### src/rtl/dmem_arbiter_pkg.sv
// Shared types for the data-memory arbiter:
// FSM states, port ids and the address check.
package dmem_arbiter_pkg;

  typedef enum logic [1:0] {
    IDLE   = 2'd0,
    ACCESS = 2'd1,
    RESP   = 2'd2
  } state_t;

  localparam logic PORT_CPU = 1'b0;
  localparam logic PORT_DBG = 1'b1;

  // Legal iff word aligned and word index < depth.
  function automatic logic addr_ok(
    input logic [31:0] a,
    input int unsigned depth
  );
    return (a[1:0] == 2'b00) &&
           ({2'b00, a[31:2]} < depth);
  endfunction

endpackage

### src/rtl/rr_arb2.sv
// Two-requester round-robin picker.
// req[1:0], prio (tie winner) -> one-hot gnt.
module rr_arb2
  import dmem_arbiter_pkg::*;
(
  input  logic [1:0] req,
  input  logic       prio,
  output logic [1:0] gnt
);

  always_comb begin
    gnt = 2'b00;
    unique case (1'b1)
      (req == 2'b11): gnt = prio ? 2'b10 : 2'b01;
      (req == 2'b01): gnt = 2'b01;
      (req == 2'b10): gnt = 2'b10;
      default:        gnt = 2'b00;
    endcase
  end

endmodule

### src/rtl/dmem_arbiter.sv
// Two-port round-robin arbiter and sequencer for
// the data memory: IDLE grant, ACCESS strobe, RESP ack.
module dmem_arbiter
  import dmem_arbiter_pkg::*;
#(
  parameter int unsigned DEPTH = 32
) (
  input  logic        clk,
  input  logic        reset,
  input  logic        p0_req,
  input  logic        p0_we,
  input  logic [31:0] p0_addr,
  input  logic [31:0] p0_wdata,
  output logic        p0_ack,
  output logic        p0_err,
  output logic [31:0] p0_rdata,
  input  logic        p1_req,
  input  logic        p1_we,
  input  logic [31:0] p1_addr,
  input  logic [31:0] p1_wdata,
  output logic        p1_ack,
  output logic        p1_err,
  output logic [31:0] p1_rdata,
  output logic        MemWrite,
  output logic        MemRead,
  output logic [31:0] Adress,
  output logic [31:0] WriteD,
  input  logic [31:0] Rdata
);

  localparam int AW = $clog2(DEPTH);

  state_t      state;
  state_t      nxt;
  logic        prio;
  logic        gid;
  logic        we_q;
  logic [31:0] addr_q;
  logic [31:0] wdata_q;
  logic [31:0] rsp_data;
  logic        rsp_err;
  logic [1:0]  gnt;
  logic        legal;

  rr_arb2 u_arb (
    .req  ({p1_req, p0_req}),
    .prio (prio),
    .gnt  (gnt)
  );

  assign legal = addr_ok(addr_q, DEPTH);

  always_comb begin
    nxt = state;
    unique case (state)
      IDLE:    if (|gnt) nxt = ACCESS;
      ACCESS:  nxt = RESP;
      RESP:    nxt = IDLE;
      default: nxt = IDLE;
    endcase
  end

  always_ff @(posedge clk) begin
    if (reset) begin
      state    <= IDLE;
      prio     <= PORT_CPU;
      gid      <= PORT_CPU;
      we_q     <= 1'b0;
      addr_q   <= '0;
      wdata_q  <= '0;
      rsp_data <= '0;
      rsp_err  <= 1'b0;
    end else begin
      state <= nxt;
      if (state == IDLE && |gnt) begin
        gid     <= gnt[1];
        we_q    <= gnt[1] ? p1_we    : p0_we;
        addr_q  <= gnt[1] ? p1_addr  : p0_addr;
        wdata_q <= gnt[1] ? p1_wdata : p0_wdata;
      end
      if (state == ACCESS) begin
        rsp_err  <= !legal;
        rsp_data <= (legal && !we_q) ? Rdata : '0;
      end
      if (state == RESP)
        prio <= ~gid;
    end
  end

  always_comb begin
    MemWrite = 1'b0;
    MemRead  = 1'b0;
    Adress   = '0;
    WriteD   = '0;
    p0_ack   = 1'b0;
    p0_err   = 1'b0;
    p0_rdata = '0;
    p1_ack   = 1'b0;
    p1_err   = 1'b0;
    p1_rdata = '0;
    unique case (1'b1)
      (state == ACCESS && legal): begin
        Adress   = 32'(addr_q[AW+1:2]);
        MemWrite = we_q;
        MemRead  = !we_q;
        WriteD   = we_q ? wdata_q : '0;
      end
      (state == RESP && gid == PORT_CPU): begin
        p0_ack   = 1'b1;
        p0_err   = rsp_err;
        p0_rdata = rsp_data;
      end
      (state == RESP && gid == PORT_DBG): begin
        p1_ack   = 1'b1;
        p1_err   = rsp_err;
        p1_rdata = rsp_data;
      end
      default: ;
    endcase
  end

endmodule

### config.mk
export PLATFORM = ihp-sg13g2
export DESIGN_NAME = dmem_arbiter
export DESIGN_NICKNAME = d
export VERILOG_FILES = /design/src/rtl/dmem_arbiter_pkg.sv /design/src/rtl/rr_arb2.sv /design/src/rtl/dmem_arbiter.sv
export SDC_FILE = /design/constraint.sdc
export NUM_CORES = 1
export LEC_CHECK = 0
export BUFFER_PORTS_ARGS = -buffer_cell sg13g2_buf_2
export CAP_MARGIN = 10
export CORE_UTILIZATION = 39
export DETAILED_ROUTE_END_ITERATION = 8
export PLACE_DENSITY = 0.74
export SLEW_MARGIN = 25
export SYNTH_ARGS = -nofsm -noshare
export SYNTH_HDL_FRONTEND = slang
export SYNTH_SLANG_ARGS = --single-unit
### constraint.sdc
create_clock -name clk -period 2.85 [get_ports clk]
set_clock_uncertainty 0.2 [all_clocks]
set_input_delay 0.1425 -clock clk [delete_from_list [all_inputs] [get_ports clk]]
set_output_delay 0.1425 -clock clk [all_outputs]
set_load 0.01 [all_outputs]
==> Word-level counts from Yosys, hierarchy flattened <==
Cells that the tools add are included.
{ "op_classes": {"mux": 19, "order_cmp": 1, "n_eq_ne": 6, "bitwise": 1, "n_reduce_logical": 11} }
{ "ops": {"columns": ["operator", "n"], "rows": [
  ["$mux 32", 7],
  ["$lt 30x6->1 const B", 1],
  ["$mux 1", 7],
  ["$eq 2x2->1 const B", 3],
  ["$logic_and 1x1->1", 6],
  ["$pmux 2 s3", 1],
  ["$mux 5", 1],
  ["$eq 2x1->1 const B", 2],
  ["$logic_not 2->1", 2],
  ["$mux 2", 2],
  ["$pmux 2 s2", 1],
  ["$logic_not 1->1", 2],
  ["$ne 2x1->1 const B", 1],
  ["$reduce_or 2->1", 1],
  ["$not 1->1", 1]
]} }
{ "totals": {"ff_bits": 102, "elab_cells": 46, "input_bits": 166} }

==> Logic depth before layout (Yosys ltp) <==
Gate-level depths: netlist of the first run.
{ "logic_depth": {"word_depth": 5, "ltp_mapped": 8} }

==> By module <==
A second synthesis of the first run with hierarchy kept.
{ "unflattened": {"cells_unflattened": 645, "hier_area_um2": 10354.7} }
{ "by_module_without_submodules": {"columns": ["mod", "seq_area_each_um2", "area_per_inst_um2", "n_inst", "cells_per_inst"], "rows": [
  ["dmem_arbiter", 4996.9, 10322.1, 1, 641],
  ["rr_arb2", 0.0, 32.7, 1, 4]
]} }

==> Worst setup path after synthesis of the first run <==
OpenSTA, ideal clock, no wires.
{ "synth_path": {"path_kind": "reg-to-output", "startpoint": "register addr_q[23]", "endpoint": "output WriteD[22]", "required_time_ps": 2508, "t_arrival_ps": 1171, "path_slack_ps": 1336, "stages_incl_launch_ff": 6, "cell_sequence": "dfrbpq_1 -> nor4_2 -> nand4_1 -> nor4_2 -> buf_8 -> and2_1"} }
{ "synth_via": {"elab_chain_len": 4} }
{ "synth_lines": {"columns": ["item", "line_no", "text"], "rows": [
  ["from (decl)", "dmem_arbiter.sv:38", "logic [31:0] addr_q;"],
  ["from (signal assigned)", "dmem_arbiter.sv:78", "addr_q <= gnt[1] ? p1_addr : p0_addr;"],
  ["$lt 30x6->1", "dmem_arbiter_pkg.sv:20", "({2'b00, a[31:2]} < depth);"],
  ["$logic_and 1x1->1", "dmem_arbiter_pkg.sv:19", "return (a[1:0] == 2'b00) &&"],
  ["$logic_and 1x1->1", "dmem_arbiter.sv:102", "(state == ACCESS && legal): begin"],
  ["$mux 32", "dmem_arbiter.sv:101", "unique case (1'b1)"],
  ["to (decl)", "dmem_arbiter.sv:27", "output logic [31:0] WriteD,"]
]} }
Every way passes these cells.

==> Final worst setup path of the first run <==
{ "layout_path": {"startpoint": "register addr_q[24]", "endpoint": "output WriteD[17]"} }
The elaborated chain is that of the path after synthesis.

==> flow_metrics.tcl, run 1 <==
set metrics [dict create \
    synth_area_um2 11200 \
    finalHoldViolCount 0 \
    syn2layout_area_growth_pct 60.3 \
    drv_fanout 1 \
    ys_seq_area_share_pct 44.6 \
    crit_fanout 8 \
    clock_sinks 102 \
    max_slew_margin_pct 86.3 \
    fin_crit_ps 2190 \
    pwr_density_cell_nw_per_um2 222 \
    grt_overflow 0 \
    hp-class "input port to flip-flop" \
    root_buffer "buf_8" \
    antenna_found_initial 0 \
    worstMarginPinSlew_ps 343 \
    maxCapViolCount 0 \
    finalWeightedCongestion 0.585 \
    drtIter0Drc 308 \
    fin_crit_sh_pct 76.9 \
    dieWidth_um 205 \
    rsz0062_at_grt "no" \
    cts_tree "built" \
    nWellTaps 0 \
    ys_types 22 \
    crit_arrival_ps 1850 \
    via_per_inst 5.04 \
    layout_commonest_cell "buf_2" \
    htreeDepth 4 \
    finalSetupTns_ps 0 \
    vias 6972 \
    die_h_um 205 \
    grtUsageTotal_pct 10.1 \
    clk_latency_ps 290 \
    post_drt_wl_per_cell_um 23.3 \
    final_layout_size_suffix_gt1_share_pct 21.3 \
    first_pass_iters 5 \
    start_util_pct 39.9 \
    post_cts_resized 0 \
    place_ws_ps 924 \
    synth-seq-cells 102 \
    row_count 44 \
    p_leak_nw 779 \
    numPortBuffers 272 \
    hpwlAfterDp_mm 24.1 \
    path_class "flip-flop to output pin" \
    boundaryPins 300 \
    drt_wl_total_mm 32.3 \
    syn_area_per_cell_um2 14.1 \
    start_kind "flip-flop" \
    nNetsFinal 1540 \
    ir_drop_uv 5190 \
    endpoint_kind "output pin" \
    remaining_drc_errors 0 \
    ctsLongestPathBuffers 2 \
    outcome "finished, violations left" \
    core_um2 28100 \
    design.die.area_um2 41800 \
    fin_ws_ps 658 \
    cts_buffers 17 \
    max_clock_freq_mhz 456 \
    violations "fanout limit" \
    worst_ep_required_time_ps 2510 \
    grt_pass1_wl_mm 49.2 \
    grt_pass1_vias 7276 \
    cts_setup_buffers 0 \
    grt_max_degree 17 \
    syn_inst 795 \
    setup_violations 0 \
    cts.clk_slew.worst_paths_ps 30 \
    ys_warn_count 1 \
    most-common-layout-cells "272 x buf_2, 159 x dlygate4sd3_1, 136 x and2_1, 132 x nor3_1" \
    diodes 0 \
    final_max_slew_viol_count 0 \
    ant_nets 0 \
]
## Yosys cell counts, drive strengths merged
cell type    n  share of area [%]
a21o        32                3.6
a21oi       67                5.4
and2       136                 11
and3        65                7.4
buf         97                6.7
dfrbpq     102                 45
inv         67                3.3
nand2        2               0.13
nand2b       4               0.32
nand3        1              0.081
nand4        1              0.097
nor2        74                4.8
nor2b        2               0.16
nor3       134                 11
nor4         6               0.97
or2          1              0.081
or4          2               0.26
tiehi        1              0.065
tielo        1              0.065
## what timing repair did
action                     CTS  global route
hold buffers               159             0
hold endpoints to repair    99             0
setup endpoints to repair    0             0
## power by group
| part | switching [mW] | internal, mW |
|---|---|---|
| clock | 0.425 | 0.850 |
| combinational | 0.260 | 0.346 |
| sequential | 0.0400 | 2.07 |
## layout make-up
type | instances | area [µm²]
clock buffers | 17 | 749
clock inverters | 10 | 54.4
fillers | 1439 | 10100
inverters | 67 | 365
multi-input cells | 527 | 5080
flip-flops and latches | 102 | 5000
tie cells | 129 | 936
repair buffers | 530 | 5780
## per-stage QoR
step / util (%) / power [mW] / area, µm² / hold WS (ps) / std cells
floorplan: - / 2.37 / 12100 / 66.7 / 922
global placement: 51.8 / 2.52 / 14600 / 101 / 1196
detailed placement: 51.8 / 2.53 / 14600 / 104 / 1196
CTS: 63.9 / 4.01 / 18000 / 2.46 / 1382
global route: 63.9 / 4.14 / 18000 / 11.7 / 1382
finish: 63.9 / 3.99 / 18000 / 16.3 / 1382
## critical path: stages (launching register included)
cell,delay [ps]
dfrbpq_1,190
nor4_2,140
nand4_1,300
nor4_2,270
buf_1,230
buf_1,200
and2_1,140
buf_2,90
## kinds of logic after synthesis
| logic type | after synthesis | share of synthesized area, % |
|---|---|---|
| flops | 102 | 44.6 |
| other cells | 2 | 0.130 |
| buf+inv | 164 | 9.97 |
| compound gates | 99 | 9.05 |
| simple gates | 428 | 36.3 |
## worst paths after layout
check,endpoint,cells past startpoint,slack [ps],start
min reg2reg,wdata_q[21],2,110,wdata_q[21]
max reg2reg,addr_q[12],8,770,prio
min,wdata_q[23],4,20,p1_wdata[23]
max,WriteD[17],7,660,addr_q[24]
## flip-flops by register name, indices dropped and copies added (netlist names)
register / count
addr_q: 32
gid: 1
prio: 1
rsp_data: 32
rsp_err: 1
state: 2
wdata_q: 32
we_q: 1
## layer usage
layer	global-route usage [%]	routed length, µm	vias to the layer above
Metal5	0	0	-
Metal4	0.448	1130	0
Metal3	15.3	13700	145
Metal2	26.0	17400	3136
Metal1	-	-	3691
(Power assumes the default switching activity.)
==> run 2, diff against run 1 <==
==> constraint.sdc (replaced) <==
create_clock -name clk -period 2.2 [get_ports clk]
set_clock_uncertainty 0.2 [all_clocks]
set_input_delay 0.11 -clock clk [delete_from_list [all_inputs] [get_ports clk]]
set_output_delay 0.11 -clock clk [all_outputs]
set_load 0.01 [all_outputs]
==> flow_metrics.tcl, run 2 (synthesized netlist as in run 1, its figures left out) <==
set metrics [dict create \
    finalWeightedCongestion 0.578 \
    core_um2 28100 \
    ctsLongestPathBuffers 2 \
    whs_ps 52.6 \
    p_leak_nw 775 \
    maxCapViolCount 0 \
    syn2layout_area_growth_pct 61.8 \
    antenna_found_initial 0 \
    layout_commonest_cell "buf_2" \
    finalSetupTns_ps 0 \
    htreeDepth 4 \
    rrSetupSlack_ps 230 \
    fin_crit_ps 2020 \
    vias 7030 \
    drtIter0Drc 273 \
    ir_drop_uv 4410 \
    boundaryPins 300 \
    cpMostUsedCell "nor4_2" \
    reg_top3 "addr_q (32), rsp_data (32), wdata_q (32)" \
    final_max_slew_viol_count 0 \
    cts_tree "built" \
    fin_ws_ps 185 \
    placed_area_um2 14600 \
    root_buffer "buf_8" \
    fin_total_pwr_mw 5.20 \
    clock_sinks 102 \
    rsz0062_at_grt "no" \
    worst_ep_required_time_ps 1890 \
    worstMarginPinSlew_ps 389 \
    final_layout_size_suffix_gt1_share_pct 21.6 \
    setup_violations 0 \
    numPortBuffers 272 \
    post_cts_resized 0 \
    post_drt_wl_per_cell_um 23.2 \
    most-common-layout-cells "276 x buf_2, 165 x dlygate4sd3_1, 136 x and2_1, 132 x nor3_1" \
    utilization_pct 64.5 \
    via_per_inst 5.04 \
    dp.cells 1202 \
    cts_buffers 17 \
    clk_latency_ps 290 \
    cp_slowest_cell "nand4_1" \
    crit_arrival_ps 1710 \
    place_ws_ps 483 \
    grt_overflow 0 \
    fin_crit_sh_pct 91.6 \
    grt_max_degree 17 \
    nNetsFinal 1552 \
    grt_pass1_wl_mm 49.5 \
    max_slew_margin_pct 84.5 \
    crit_fanout 8 \
    outcome "finished, violations left" \
    finalHoldViolCount 0 \
    path_class "flip-flop to output pin" \
    start_util_pct 39.9 \
    drv_fanout 1 \
    stdcell_count 1394 \
    cp_slowest_stage_delay_ps 320 \
    hpwlAfterDp_mm 24.3 \
    cts.clk_slew.worst_paths_ps 30 \
    dieWidth_um 205 \
    hp-class "input port to flip-flop" \
    grtUsageTotal_pct 10.2 \
    design.die.area_um2 41800 \
    nWellTaps 0 \
    grt_pass1_vias 7321 \
    row_count 44 \
    final_area_um2 18100 \
    pwr_density_cell_nw_per_um2 287 \
    first_pass_iters 4 \
    violations "fanout limit" \
    max_clock_freq_mhz 496 \
    start_kind "flip-flop" \
    drt_wl_total_mm 32.3 \
    diodes 0 \
    die_h_um 205 \
    crit_chain "nor4_2, nand4_1, nor4_2, buf_8, buf_1, and2_1, buf_2" \
    remaining_drc_errors 0 \
    ant_nets 0 \
    endpoint_kind "output pin" \
]
==> run 2: worst max-delay path: cells and delay by family, from the launching register on <==
kind / cells / cell delay [ps]
simple gates: 4 / 840
flops: 1 / 180
buf+inv: 3 / 380
==> run 2: worst paths after layout <==
| check | cells past startpoint | from | endpoint |
|---|---|---|---|
| setup / recovery | 7 | addr_q[23] | WriteD[14] |
| hold / removal | 5 | p0_req | addr_q[8] |
| setup reg to reg | 8 | prio | wdata_q[15] |
| hold reg to reg | 2 | wdata_q[8] | wdata_q[8] |
==> run 2: routing by layer <==
| layer | track usage [%] | routed length [µm] | up-vias | part of all wire (%) |
|---|---|---|---|---|
| Metal1 | - | - | 3728 | - |
| Metal3 | 15.3 | 13600 | 150 | 42 |
| Metal5 | 0 | 0 | - | 0 |
| Metal2 | 26.4 | 17700 | 3152 | 55 |
| Metal4 | 0.469 | 949 | 0 | 2.9 |
==> run 2: what timing repair did <==
| action | 4_1_cts | 5_1_grt |
|---|---|---|
| hold buffers | 165 | 0 |
| hold endpoints to repair | 98 | 0 |
| endpoints found under the setup margin | 0 | 0 |
| setup buffers | 0 | 0 |
==> run 2: report_power, final <==
part	total (mW)	switching (mW)	internal, mW
Sequential	2.73	0.0520	2.68
Clock	1.66	0.560	1.10
Combinational	0.807	0.342	0.465
Total	5.20	0.954	4.25
==> run 2: area by class of cell <==
| type | count | area (µm²) |
|---|---|---|
| Fill cell | 1420 | 9970 |
| Multi-Input combinational cell | 527 | 5080 |
| Inverter | 67 | 365 |
| Sequential cell | 102 | 5000 |
| Tie cell | 129 | 936 |
| Clock inverter | 10 | 54.4 |
| Clock buffer | 17 | 749 |
| Timing Repair Buffer | 542 | 5950 |
==> run 3, diff against run 2 <==
--- a/config.mk
+++ b/config.mk
@@ -9,7 +9,7 @@
 export CAP_MARGIN = 10
 export CORE_UTILIZATION = 39
 export DETAILED_ROUTE_END_ITERATION = 8
-export PLACE_DENSITY = 0.74
+export PLACE_DENSITY = 0.76
 export SLEW_MARGIN = 25
 export SYNTH_ARGS = -nofsm -noshare
 export SYNTH_HDL_FRONTEND = slang
==> constraint.sdc (replaced) <==
create_clock -name clk -period 1.79 [get_ports clk]
set_clock_uncertainty 0.2 [all_clocks]
set_input_delay 0.0895 -clock clk [delete_from_list [all_inputs] [get_ports clk]]
set_output_delay 0.0895 -clock clk [all_outputs]
set_load 0.01 [all_outputs]
==> flow_metrics.tcl, run 3 (synthesized netlist as in run 1, its figures left out) <==
set metrics [dict create \
    pwr_density_cell_nw_per_um2 348 \
    clk_latency_ps 290 \
    fin_crit_sh_pct 97.4 \
    hp-class "input port to flip-flop" \
    via_per_inst 5.21 \
    remaining_drc_errors 0 \
    final_max_slew_viol_count 0 \
    cp_slowest_cell "or4_1" \
    worst_ep_required_time_ps 1500 \
    grt_pass1_vias 7284 \
    row_count 44 \
    clock_sinks 102 \
    hpwlAfterDp_mm 24.6 \
    start_kind "flip-flop" \
    ir_drop_uv 20500 \
    final_layout_size_suffix_gt1_share_pct 23.2 \
    rrSetupSlack_ps 80 \
    drv_fanout 1 \
    cts_buffers 17 \
    nNetsFinal 1561 \
    r2r_end "addr_q[10]" \
    htreeDepth 4 \
    endpoint "WriteD[10]" \
    nWellTaps 0 \
    grtUsageTotal_pct 10.5 \
    layout_commonest_cell "buf_2" \
    most-common-layout-cells "286 x buf_2, 163 x dlygate4sd3_1, 136 x and2_1, 132 x nor3_1, 102 x tiehi" \
    r2r_cells 8 \
    root_buffer "buf_8" \
    finalHoldViolCount 0 \
    setup_violations 0 \
    cpMostUsedCell "buf_2" \
    maxCapViolCount 0 \
    fill_cells 1340 \
    ctsLongestPathBuffers 2 \
    drtIter0Drc 363 \
    worstMarginPinSlew_ps 341 \
    numPortBuffers 272 \
    crit_fanout 7 \
    first_pass_iters 5 \
    whs_ps 44.4 \
    min_path_cells 5 \
    die_h_um 205 \
    endpoint_kind "output pin" \
    ant_nets 0 \
    start_util_pct 39.9 \
    cp_slowest_stage_delay_ps 220 \
    reg_top3 "addr_q (32), rsp_data (32), wdata_q (32)" \
    grt_pass1_wl_mm 50.7 \
    violations "fanout limit" \
    drt_wl_total_mm 33.7 \
    core_um2 28100 \
    rsz0062_at_grt "yes" \
    boundaryPins 300 \
    max_clock_freq_mhz 574 \
    outcome "finished, violations left" \
    diodes 0 \
    cts.clk_slew.worst_paths_ps 30 \
    syn2layout_area_growth_pct 64.0 \
    post_drt_wl_per_cell_um 24.0 \
    crit_arrival_ps 1450 \
    dieWidth_um 205 \
    r2r-start "prio" \
    finalSetupTns_ps 0 \
    antenna_found_initial 0 \
    vias 7310 \
    crit_chain "or4_1, or2_1, nor4_2, buf_8, buf_2, and2_1, buf_2" \
    path_class "flip-flop to output pin" \
    cts_tree "built" \
    cp-startpoint "addr_q[13]" \
    max_slew_margin_pct 86.4 \
    fin_crit_ps 1740 \
    design.die.area_um2 41800 \
    p_leak_nw 776 \
    grt_max_degree 17 \
    finalWeightedCongestion 0.578 \
    grt_overflow 0 \
]
-- run 3: cell types whose count changed in the layout (fill, tap and decap cells not counted), sizes merged --
cell         change
dlygate4sd3      -2
buf             +11
-- run 3: how the worst min path moves through the flow --
stage	start	end	slack [ps]
floorplan	Rdata[0]	rsp_data[0]	10
global placement	Rdata[31]	rsp_data[31]	80
detailed placement	Rdata[24]	rsp_data[24]	80
CTS	p0_req	wdata_q[26]	30
global route	p0_req	wdata_q[26]	80
finish	p0_req	wdata_q[26]	40
-- run 3: worst max-delay path, delay by kind of cell (launching register included) --
family,cells,cell delay [ps]
flops,1,180
buf+inv,3,340
simple gates,4,650
-- run 3: cell type report --
cell class                 instances  area (µm²)  area share (%)
sequential                       102        5000            27.2
multi-input combinational        527        5110            27.8
tie                              129         936            5.10
clock buffer                      17         749            4.08
clock inverter                    10        54.4           0.296
inverter                          67         365            1.98
timing repair buffer             551        6160            33.5
-- run 3: layer usage --
metal   routed length (µm)  track usage (%)  part of all wire (%)  up-vias
Metal5                   0                0                     0        -
Metal4                1460            0.277                   4.3        0
Metal3               13900             15.5                    41      241
Metal2               18300             27.8                    54     3322
Metal1                   -                -                     -     3747
-- run 3: timing repair --
action / in CTS / in global routing
setup buffers: 1 / 3
resized for setup: 4 / 21
hold buffers: 163 / 0
endpoints found under the setup margin: 27 / 92
endpoints found under the hold margin: 101 / 0
pin swaps: 2 / 2
-- run 3: power breakdown --
part | internal [mW] | switching (mW) | total (mW)
sequential | 3.30 | 0.0681 | 3.36
clock | 1.35 | 0.675 | 2.03
combinational | 0.564 | 0.431 | 0.996
total | 5.21 | 1.17 | 6.39
-- run 3: through the flow --
stage | instances | power (mW) | worst slack, ps | area (µm²) | utilization [%]
2_1_floorplan | 922 | 3.77 | 329 | 12100 | -
3_3_place_gp | 1209 | 4.04 | 266 | 14700 | 52.5
3_5_place_dp | 1209 | 4.06 | 216 | 14700 | 52.5
4_1_cts | 1400 | 6.39 | 9.24 | 18200 | 64.9
5_1_grt | 1403 | 6.63 | -87.3 | 18400 | 65.4
6_report | 1403 | 6.39 | 47.1 | 18400 | 65.4
